===== src/rtl/fun_root_mul_if.sv =====
// Request/response bundle for fun_root_mul: operand request in, busy/done/result back.
// The master side drives start and the operands. The slave (the engine) returns status and the product.
interface fun_root_mul_if #(
    parameter int W  = 8,
    parameter int RB = (W + 1) / 2
);
    logic            start;
    logic            mode;
    logic [W-1:0]    a_i;
    logic [W-1:0]    b_i;
    logic            busy;
    logic            done;
    logic [W+RB-1:0] result;

    modport master (
        output start, mode, a_i, b_i,
        input  busy, done, result
    );

    modport slave (
        input  start, mode, a_i, b_i,
        output busy, done, result
    );
endinterface


===== src/rtl/fun_root_mul.sv =====
// result = a * floor(root_k(b)), k = 2 or 3, using a bit-serial root search and a shift-add multiply.
// Every step uses one shared adder, and the latency depends only on W and mode.
module fun_root_mul #(
    parameter int W  = 8,
    parameter int RB = (W + 1) / 2
) (
    input  logic          clk,
    input  logic          rst,
    fun_root_mul_if.slave bus
);
    localparam int PW = 3 * RB;
    localparam int RW = W + RB;
    localparam int CW = $clog2(RB);

    typedef enum logic [1:0] {S_IDLE, S_ROOT, S_MUL, S_DONE} state_t;
    typedef enum logic [1:0] {P_SQ, P_CU, P_CMP} phase_t;

    state_t          state_q, state_d;
    phase_t          phase_q, phase_d;
    logic [CW-1:0]   bit_q, bit_d;
    logic [CW-1:0]   step_q, step_d;
    logic [W-1:0]    a_q, a_d;
    logic [W-1:0]    b_q, b_d;
    logic            mode_q, mode_d;
    logic [RB-1:0]   root_q, root_d;
    logic [PW-1:0]   sq_q, sq_d;
    logic [PW-1:0]   acc_q, acc_d;
    logic [RW-1:0]   result_q, result_d;

    logic [RB-1:0]   trial;
    logic [PW-1:0]   add_y;
    logic [PW-1:0]   sum;
    logic            last_step;

    assign trial     = root_q | (RB'(1) << bit_q);
    assign last_step = (step_q == CW'(RB - 1));

    // Operand select for the single adder. acc_q is always the other input:
    // it accumulates trial^2, then trial^3, and finally the product.
    always_comb begin
        add_y = '0;
        case (state_q)
            S_ROOT: begin
                if (phase_q == P_SQ && trial[step_q])
                    add_y = PW'(trial) << step_q;
                else if (phase_q == P_CU && trial[step_q])
                    add_y = sq_q << step_q;
            end
            S_MUL: begin
                if (root_q[step_q])
                    add_y = PW'(a_q) << step_q;
            end
            default: add_y = '0;
        endcase
    end

    assign sum = acc_q + add_y;

    always_comb begin
        state_d  = state_q;
        phase_d  = phase_q;
        bit_d    = bit_q;
        step_d   = step_q;
        a_d      = a_q;
        b_d      = b_q;
        mode_d   = mode_q;
        root_d   = root_q;
        sq_d     = sq_q;
        acc_d    = acc_q;
        result_d = result_q;

        case (state_q)
            S_IDLE: begin
                if (bus.start) begin
                    state_d = S_ROOT;
                    phase_d = P_SQ;
                    bit_d   = CW'(RB - 1);
                    step_d  = '0;
                    a_d     = bus.a_i;
                    b_d     = bus.b_i;
                    mode_d  = bus.mode;
                    root_d  = '0;
                    sq_d    = '0;
                    acc_d   = '0;
                end
            end
            S_ROOT: begin
                case (phase_q)
                    P_SQ: begin
                        acc_d  = sum;
                        step_d = step_q + 1'b1;
                        if (last_step) begin
                            step_d = '0;
                            if (mode_q) begin
                                sq_d    = sum;
                                acc_d   = '0;
                                phase_d = P_CU;
                            end else begin
                                phase_d = P_CMP;
                            end
                        end
                    end
                    P_CU: begin
                        acc_d  = sum;
                        step_d = step_q + 1'b1;
                        if (last_step) begin
                            step_d  = '0;
                            phase_d = P_CMP;
                        end
                    end
                    P_CMP: begin
                        if (acc_q <= PW'(b_q))
                            root_d = trial;
                        acc_d   = '0;
                        phase_d = P_SQ;
                        if (bit_q == '0)
                            state_d = S_MUL;
                        else
                            bit_d = bit_q - 1'b1;
                    end
                    default: phase_d = P_SQ;
                endcase
            end
            S_MUL: begin
                acc_d  = sum;
                step_d = step_q + 1'b1;
                if (last_step) begin
                    step_d   = '0;
                    result_d = sum[RW-1:0];
                    state_d  = S_DONE;
                end
            end
            S_DONE: begin
                state_d = S_IDLE;
            end
            default: state_d = S_IDLE;
        endcase
    end

    always_ff @(posedge clk or posedge rst) begin
        if (rst) begin
            state_q  <= S_IDLE;
            phase_q  <= P_SQ;
            bit_q    <= '0;
            step_q   <= '0;
            a_q      <= '0;
            b_q      <= '0;
            mode_q   <= 1'b0;
            root_q   <= '0;
            sq_q     <= '0;
            acc_q    <= '0;
            result_q <= '0;
        end else begin
            state_q  <= state_d;
            phase_q  <= phase_d;
            bit_q    <= bit_d;
            step_q   <= step_d;
            a_q      <= a_d;
            b_q      <= b_d;
            mode_q   <= mode_d;
            root_q   <= root_d;
            sq_q     <= sq_d;
            acc_q    <= acc_d;
            result_q <= result_d;
        end
    end

    assign bus.busy   = (state_q != S_IDLE);
    assign bus.done   = (state_q == S_DONE);
    assign bus.result = result_q;
endmodule


===== src/flat_wrapper.sv =====
// flat-port wrapper written by rule: the top's interface ports become plain ports
module fun_root_mul_flat 
#(
    parameter int W  = 8,
    parameter int RB = (W + 1) / 2
)
  (clk, rst, bus_start, bus_mode, bus_a_i, bus_b_i, bus_busy, bus_done, bus_result);
  fun_root_mul_if #(.W(W), .RB(RB)) bus_i ();
  input  logic clk;
  input  logic rst;
  input wire logic [$bits(bus_i.start)-1:0] bus_start;
  input wire logic [$bits(bus_i.mode)-1:0] bus_mode;
  input wire logic [$bits(bus_i.a_i)-1:0] bus_a_i;
  input wire logic [$bits(bus_i.b_i)-1:0] bus_b_i;
  output wire logic [$bits(bus_i.busy)-1:0] bus_busy;
  output wire logic [$bits(bus_i.done)-1:0] bus_done;
  output wire logic [$bits(bus_i.result)-1:0] bus_result;
  assign bus_i.start = bus_start;
  assign bus_i.mode = bus_mode;
  assign bus_i.a_i = bus_a_i;
  assign bus_i.b_i = bus_b_i;
  assign bus_busy = bus_i.busy;
  assign bus_done = bus_i.done;
  assign bus_result = bus_i.result;
  fun_root_mul #(.W(W), .RB(RB)) u_core (.clk(clk), .rst(rst), .bus(bus_i));
endmodule

===== config.mk =====
export PLATFORM = asap7
export DESIGN_NAME = fun_root_mul_flat
export DESIGN_NICKNAME = d
export VERILOG_FILES = /design/src/rtl/fun_root_mul_if.sv /design/src/rtl/fun_root_mul.sv /design/src/flat_wrapper.sv
export SDC_FILE = /design/constraint.sdc
export NUM_CORES = 1
export LEC_CHECK = 0
export BUFFER_PORTS_ARGS = -buffer_cell BUFx3_ASAP7_75t_R
export CAP_MARGIN = 20
export CORE_UTILIZATION = 60
export CORNER = TC
export DETAILED_ROUTE_END_ITERATION = 6
export PLACE_DENSITY = 0.88
export SYNTH_ARGS = -nofsm -noshare
export SYNTH_HDL_FRONTEND = slang
export SYNTH_SLANG_ARGS = --single-unit

===== constraint.sdc =====
# times in ps, capacitances in fF
create_clock -name clk -period 820 [get_ports clk]
set_clock_uncertainty 15 [all_clocks]
set_input_delay 123 -clock clk [delete_from_list [all_inputs] [get_ports clk]]
set_output_delay 123 -clock clk [all_outputs]
set_load 0.5 [all_outputs]

# After elaboration in Yosys (flattened, before gate mapping)
# Index checks and enable logic that the tools add are counted.
# classes
mux,39
reduce_logical,18
bitwise_logic,1
magnitude_cmp,2
n_eq_ne,19
shifts,4
n_addsub,3
# ops
cell,count
$mux W12,9
$pmux W12 S3,2
$pmux W12 S2,2
$mux W2,13
$reduce_and A4 Y1,4
$ne A2 B1 Y1 const B,7
$add A12 B12 Y12,1
$le A12 B8 Y1,1
$mux W4,3
$pmux W2 S2,3
$shl A12 B2 Y12,1
$shl A4 B2 Y12,1
$shl A8 B2 Y12,1
$eq A2 B2 Y1 const B,4
$pmux W2 S4,1
$pmux W4 S2,1
$logic_not A2 Y1,3
$ne A2 B2 Y1 const B,3
$ne A3 B2 Y1 const B,2
$pmux W2 S3,1
$reduce_and A3 Y1,2
$reduce_and A5 Y1,1
$bmux W1 S2,2
$eq A2 B1 Y1 const B,2
other kinds (12),16
# word_totals
input_bits,20
reg_bits,65
out_inout_bits,14

# Longest topological paths before layout
# Gate-level depths: netlist of run 1.
# logic_depth
word_depth,13
ltp_mapped,15

# Least setup slack after synthesis of run 1
# No wires, ideal clock.
# synth_path
path_type,reg-to-reg
from,register u_core.step_q[0]
to,register u_core.acc_q[8]
t_required_ps,777.4
arrival_ps,467.9
path_stages_with_launch,16
setup_time_ps,27.6
period_less_slack_ps,510.5
setup_slack_ps,309.5
path_cell_list,DFFASRHQNx1 > BUFx12f > BUFx12f > BUFx12f > AND2x2 > AO21x1 > AO21x1 > AO21x1 > AND2x2 > FAx1 > OA31x2 > OAI21x1 > AO21x1 > OR4x1 > AND5x1 > OAI22x1
# synth_between
elab_chain_cells,11
# synth_rtl
item,line_no,text
"start, declared",fun_root_mul.sv:21,"logic [CW-1:0] step_q, step_d;"
"start signal, assigned",fun_root_mul.sv:157,step_q <= step_d;
$bmux W1 S2,"fun_root_mul.sv:44, fun_root_mul.sv:46",
$mux W1 (implied by the code),"fun_root_mul.sv:44, fun_root_mul.sv:46",
$logic_and A1 B1 Y1,fun_root_mul.sv:46,else if (phase_q == P_CU && trial[step_q])
$mux W12,fun_root_mul.sv:46,
$mux W12,fun_root_mul.sv:44,if (phase_q == P_SQ && trial[step_q])
$pmux W12 S2,fun_root_mul.sv:42,case (state_q)
$add A12 B12 Y12,fun_root_mul.sv:57,assign sum = acc_q + add_y;
$mux W12,fun_root_mul.sv:94,if (mode_q) begin
$mux W12,fun_root_mul.sv:92,if (last_step) begin
$pmux W12 S3,fun_root_mul.sv:88,case (phase_q)
$pmux W12 S3 *,fun_root_mul.sv:72,case (state_q)
"end signal, assigned",fun_root_mul.sv:151,acc_q <= '0;
"end signal, assigned",fun_root_mul.sv:163,acc_q <= acc_d;
"end, declared",fun_root_mul.sv:27,"logic [PW-1:0] acc_q, acc_d;"
# Mark *: on every way between the ends. The rest lies on a longest branch, timed or not. The select of a mux whose other input is x is not followed.
# A chain may end at the register's enable or synchronous reset.

# Final worst setup path of run 1
# layout_path
from,register u_core.step_q[1]
to,register u_core.acc_q[8]
# Same word-level chain as after synthesis.

==> qor.yml, run 1 <==
crit_fanout: 31
finalMaxSlewViolations: 0
worstReg2RegEnd: "u_core.acc_q[8]"
timing.final.hold_violations: 0
postSynthAreaPerCell_sq_um: 0.129
syn_to_final_growth_pct: 8.51
async_s_r_ff_share_synth: 1.00
grt.total_usage: 0.118
gp_congestion: 0.600
reg2reg_from: "u_core.step_q[1]"
rrSetupSlack_ps: 228
power.density_nw_per_um2: 8290
post-synth-top-area-fraction: 0.309
cts.path.max_buffers: 2
synth_cell_type_count: 51
num-fill-cells: 666
timing.final.setup_violations: 0
portbufs: 33
crit_path_max_incr_delay_ps: 86
ctsHtreeMaxLevel: 3
min_delay_worst_endpoint: "u_core.bus.result[7]"
tritoncts: "built"
num_vias: 6228
ir_drop_v: 0.00241
hpwlAfterDp_um: 1270
detailedRoute.firstIterationViolations: 209
timing.slew.headroom: 0.302
total_leakage_power_nw: 66.8
clk_transition_reported_paths_ps: 23
clock_sink_count: 65
final.period_utilization: 0.722
hold_critical_path_depth: 1
max_freq_mhz: 1690
top_level_ports: 34
netlist.top_cell.by_area: "DFFASRHQNx1_ASAP7_75t_R"
drive_gt1_frac: 0.358
mappedNetlistArea_sq_um: 79.6
leading_cell_types_by_total_area_after_synthesis: "DFFASRHQNx1_ASAP7_75t_R 31%, OA21x2_ASAP7_75t_R 7.0%, OA211x2_ASAP7_75t_R 4.7%"
avgRoutedWirePerCell_um: 2.19
cp.arrival_ps: 620
clock_tree.root_cell: "BUFx4_ASAP7_75t_R"
hp-class: "register to register"
path_depth_of_the_worst_reg2reg_path: 13
yosysWarnings: 1
final_core_util: 0.666
floorplan.initialDensity: 0.613
nets: 712
drt_drc_violations_left: 0
cap_viol_max_count: 0
cts_hold_buffers_added: 0
grt_start_max_net_pins: 66
flip_flop_and_latch_count_after_synthesis: 65
path_cells: "BUFx3, INVx1, OR3x1, AO21x1, AO21x1, AND2x2, FAx1, OA31x2, OAI21x1, AO21x1, OR4x1, AND5x1, OAI22x1"
clk_latency_ps: 65
floorplan.core_area_sq_um: 130
rsz0062_at_grt: "false"
floorplan.die_area_sq_um: 183
timing.critical_path.to_type: "register"
cpMaxStageDelayCell: "INVx1_ASAP7_75t_R"
tns_ps: 0
route.final.wire_length_um: 1710
cts_inserted_buffers: 9
critical_path_required_ps: 849
outcome: "finished clean"
drtPass1Iterations: 4
criticalPathCategory: "register to register"
ys_seq_area_frac: 0.309
die_h_um: 13.5
final_period_minus_worst_setup_slack_ps: 592
grt_pass1_vias: 5590
avgViaCountPerCell: 7.98
ant_nets: 0
worstMarginPinSlew_ps: 223
timing.hold.worst.start: "u_core.bus.result[7]"
synth_ff_type: "DFFASRHQNx1_ASAP7_75t_R"
critPathLaunchType: "register"
core.rowCount: 42
overflow: 0
synthesis.instances: 615
post_cts_setup_buffer_count: 0
num_antenna_cells: 0
post_cts.resized_instances: 0
global_route_wire_length_before_repair_um: 2750
crit_path_frequent_cell: "AO21x1_ASAP7_75t_R"
die_w_um: 13.5
registers in the layout, indices dropped and copies added, names as in the netlist, 4 cells and up:
| register | count |
|---|---|
| u_core.root_q | 4 |
| u_core.acc_q | 12 |
| u_core.a_q | 8 |
| u_core.bus.result | 12 |
| u_core.b_q | 8 |
| u_core.sq_q | 12 |
power breakdown:
part,total (mW),switching (mW),internal (mW)
clock,0.0699,0.0379,0.0320
combinational,0.475,0.260,0.215
sequential,0.172,0.0419,0.130
per-layer routing:
metal  global-route usage  routed length [um]  vias up
M1                      -                   -     2263
M4                 0.0373                 221       76
M5                 0.0259                  43        0
M6                      0                   0        0
M3                  0.252                 879      546
M7                      0                   0        -
M2                  0.259                 561     3343
cells in the mapped netlist (all sizes together) (4+ instances only):
cell / count
AND2: 30
AND3: 26
AND4: 10
AND5: 6
AO21: 38
AO211: 4
AO221: 8
AO32: 10
AOI21: 10
AOI221: 4
BUF: 35
DFFASRHQN: 65
INV: 65
MAJ: 8
NAND2: 44
NAND3: 6
NOR2: 28
OA21: 55
OA211: 32
OAI21: 17
OAI22: 9
OR2: 34
OR3: 24
OR4: 7
OR5: 4
XNOR2: 16
XOR2: 4
critical path, delay by kind of cell, from the launching register on:
kind | cells | cell delay (ps)
AOI/OAI and AO/OA | 6 | 167
buffers and inverters | 2 | 133
and+or+nand+nor | 4 | 149
DFF | 1 | 57
adders and majority gates | 1 | 40
through the flow:
step / setup WS, ps / hold slack, ps / total power, mW / std cells / instance area (sq um)
CTS: 243 / 55.1 / 0.709 / 780 / 86.4
global placement: 258 / 52.9 / 0.630 / 764 / 84.7
floorplan: 309 / 47.6 / 0.608 / 679 / 82.4
detailed placement: 249 / 55.5 / 0.640 / 764 / 84.7
finish: 228 / 55.3 / 0.716 / 780 / 86.4
global route: 221 / 57.3 / 0.738 / 780 / 86.4
worst max-delay path by stage:
stage                           from  slack (ps)         endpoint  cells past startpoint
global route        u_core.step_q[1]         221  u_core.acc_q[8]                     13
floorplan           u_core.step_q[0]         309  u_core.acc_q[8]                     15
global placement    u_core.step_q[1]         258  u_core.acc_q[8]                     13
CTS                 u_core.step_q[1]         243  u_core.acc_q[8]                     13
finish              u_core.step_q[1]         228  u_core.acc_q[8]                     13
detailed placement  u_core.step_q[1]         249  u_core.acc_q[8]                     13
kinds of logic after synthesis:
kind of cell,synth area share
AOI/OAI and AO/OA,0.294
xor gates and xnor gates,0.0410
adders and majority gates,0.0157
buffers and inverters,0.0791
DFF,0.309
other,0.000549
and+or+nand+nor,0.260
layout make-up:
cell class,count,area (sq um),area share
clock buffers,11,1.30,0.0150
clock inverters,5,0.452,0.00523
inverters,65,2.87,0.0332
multi-input cells,449,48.7,0.563
flip-flops and latches,65,24.6,0.285
well taps,84,2.45,0.0283
tie cells,65,2.84,0.0329
repair buffers,36,3.21,0.0371
layout by cell type, fill, tap and decap left out, types with 5 or more instances in the layout:
cell type and count:
BUFx3_ASAP7_75t_R 35, OR3x1_ASAP7_75t_R 24, NOR2x1_ASAP7_75t_R 28, DFFASRHQNx1_ASAP7_75t_R 65, AND3x1_ASAP7_75t_R 25, NAND3x1_ASAP7_75t_R 5, AND2x2_ASAP7_75t_R 30, OA211x2_ASAP7_75t_R 32
AO32x1_ASAP7_75t_R 10, MAJx2_ASAP7_75t_R 8, INVx1_ASAP7_75t_R 63, AND5x1_ASAP7_75t_R 6, AO221x1_ASAP7_75t_R 8, OR2x2_ASAP7_75t_R 34, BUFx4_ASAP7_75t_R 9, AOI21x1_ASAP7_75t_R 10
OAI21x1_ASAP7_75t_R 17, OR4x1_ASAP7_75t_R 7, TIEHIx1_ASAP7_75t_R 65, OAI22x1_ASAP7_75t_R 9, AND4x1_ASAP7_75t_R 9, XNOR2x2_ASAP7_75t_R 13, OA21x2_ASAP7_75t_R 55, NAND2x1_ASAP7_75t_R 42
AO21x1_ASAP7_75t_R 36
Note: power is estimated with default switching activity, not from simulation.
==> run 2, diff against run 1 <==
clock period = 570 ps   (was 820 ps; I/O delays follow)
==> qor.yml, run 2 (synthesized netlist as in run 1, its figures left out) <==
drt_drc_violations_left: 0  # unchanged
final.period_utilization: 0.945  # was 0.722
grt_pass1_vias: 5474  # was 5,590
route.final.wire_length_um: 1700  # was 1710 um
tns_ps: 0  # unchanged
m4WireLength_um: 232  # was 221 um
holdWs_ps: 24.0  # was 55.3 ps
nets: 721  # was 712
worstMarginPinSlew_ps: 209  # was 223 ps
critPathLaunchType: "register"  # unchanged
num_vias: 6330  # was 6,228
top_level_ports: 34  # unchanged
wl_m3_um: 868  # was 879 um
die_w_um: 13.5  # unchanged
portbufs: 33  # unchanged
cts_hold_buffers_added: 0  # unchanged
clock_tree.root_cell: "BUFx4_ASAP7_75t_R"  # unchanged
ctsHtreeMaxLevel: 3  # unchanged
cp.arrival_ps: 583  # was 620 ps
total_power_mw: 1.04  # was 0.716 mW
cap_viol_max_count: 0  # unchanged
finalMaxSlewViolations: 0  # unchanged
floorplan.die_area_sq_um: 183  # unchanged
clk_transition_reported_paths_ps: 23  # about the same
timing.final.setup_violations: 0  # unchanged
total_leakage_power_nw: 68.1  # was 66.8 nW
ant_nets: 0  # unchanged
rsz0062_at_grt: "false"  # unchanged
floorplan.core_area_sq_um: 130  # unchanged
layout.area.seq_sq_um: 24.6  # unchanged
detailedRoute.firstIterationViolations: 231  # was 209
floorplan.initialDensity: 0.613  # unchanged
avgRoutedWirePerCell_um: 2.15  # was 2.19 um
timing.slew.headroom: 0.346  # was 0.302
clk_latency_ps: 65  # about the same
mostFrequentLayoutCells: "65 x DFFASRHQNx1_ASAP7_75t_R, 65 x TIEHIx1_ASAP7_75t_R, 63 x INVx1_ASAP7_75t_R"  # unchanged
drive_gt1_frac: 0.366  # was 0.358
tritoncts: "built"  # unchanged
overflow: 0  # unchanged
num_antenna_cells: 0  # unchanged
crit_fanout: 30  # was 31
core.rowCount: 42  # unchanged
dp.cells: 773  # was 764
multi_input_gate_area_sq_um: 48.7  # unchanged
maxUsedRoutingLayer: "M6"  # was M5
max_freq_mhz: 1860  # was 1690 MHz
routedLengthm2_um: 555  # was 561 um
clock_sink_count: 65  # unchanged
gp_congestion: 0.607  # was 0.600
avgViaCountPerCell: 8.02  # was 7.98
syn_to_final_growth_pct: 9.50  # was 8.51%
ir_drop_v: 0.00402  # was 0.00241 V
num-fill-cells: 668  # was 666
timing.final.hold_violations: 0  # unchanged
cts.path.max_buffers: 2  # unchanged
global_route_wire_length_before_repair_um: 2700  # was 2750 um
post_cts.resized_instances: 0  # unchanged
hpwlAfterDp_um: 1290  # was 1270 um
die_h_um: 13.5  # unchanged
grt_start_max_net_pins: 34  # was 66
final_period_minus_worst_setup_slack_ps: 539  # was 592 ps
grt.total_usage: 0.117  # was 0.118
post_cts_setup_buffer_count: 0  # unchanged
hp-class: "primary input to register"  # was register to register
outcome: "finished clean"  # unchanged
drtPass1Iterations: 4  # unchanged
cts_inserted_buffers: 9  # unchanged
critical_path_required_ps: 615  # was 849 ps
criticalPathCategory: "register to register"  # unchanged
power.density_nw_per_um2: 11900  # was 8290 nW/um^2
timing.critical_path.to_type: "register"  # unchanged
final_cells: 789  # was 780
==> run 2: path summary, 6_finish.rpt <==
check,startpoint,endpoint,slack [ps],cells past startpoint
min in group asynchronous,rst,u_core.bus.result[3],29,2
worst max register to register,u_core.step_q[0],u_core.sq_q[11],31,11
worst max-delay path,u_core.step_q[0],u_core.sq_q[11],31,11
max in group asynchronous,rst,u_core.phase_q[0],390,3
worst min-delay path,bus_b_i[6],u_core.b_q[6],24,2
worst min register to register,u_core.bus.result[7],u_core.bus.result[7],50,1
==> run 2: layer usage <==
layer | up-vias | global-route usage
M1 | 2279 | -
M2 | 3407 | 0.272
M3 | 592 | 0.241
M4 | 50 | 0.0318
M5 | 2 | 0.0247
M6 | 0 | 0
M7 | - | 0
==> run 2: critical path: stages, from the launching register on <==
cell and delay (ps):
DFFASRHQNx1_ASAP7_75t_R 82, BUFx6f_ASAP7_75t_R 42, NAND2x2_ASAP7_75t_R 23, OA21x2_ASAP7_75t_R 31, OR3x1_ASAP7_75t_R 49, AND3x1_ASAP7_75t_R 42
AOI221x1_ASAP7_75t_R 59, XOR2x2_ASAP7_75t_R 63, NAND2x2_ASAP7_75t_R 13, AO21x2_ASAP7_75t_R 35, AO33x2_ASAP7_75t_R 43, OR3x1_ASAP7_75t_R 30
==> run 2: through the flow <==
step / util / worst slack, ps / area [sq um]
final: 0.672 / 31.5 / 87.2
after global routing: 0.672 / 23.3 / 87.2
after CTS: 0.672 / 39.1 / 87.2
after detailed placement: 0.658 / 43.9 / 85.5
after global placement: 0.658 / 54.1 / 85.5
after floorplan: - / 59.5 / 82.4
==> run 2: cell type report <==
class	instances	share of cell area
Multi-Input combinational cell	449	0.558
Sequential cell	65	0.283
Timing Repair Buffer	45	0.0458
Inverter	65	0.0329
Tie cell	65	0.0326
Tap cell	84	0.0281
Clock buffer	11	0.0149
Clock inverter	5	0.00518
==> run 2: report_power, final <==
| part | switching (mW) | internal (mW) | total [mW] |
|---|---|---|---|
| clock network | 0.0529 | 0.0460 | 0.0989 |
| logic | 0.385 | 0.315 | 0.701 |
| registers | 0.0494 | 0.187 | 0.236 |
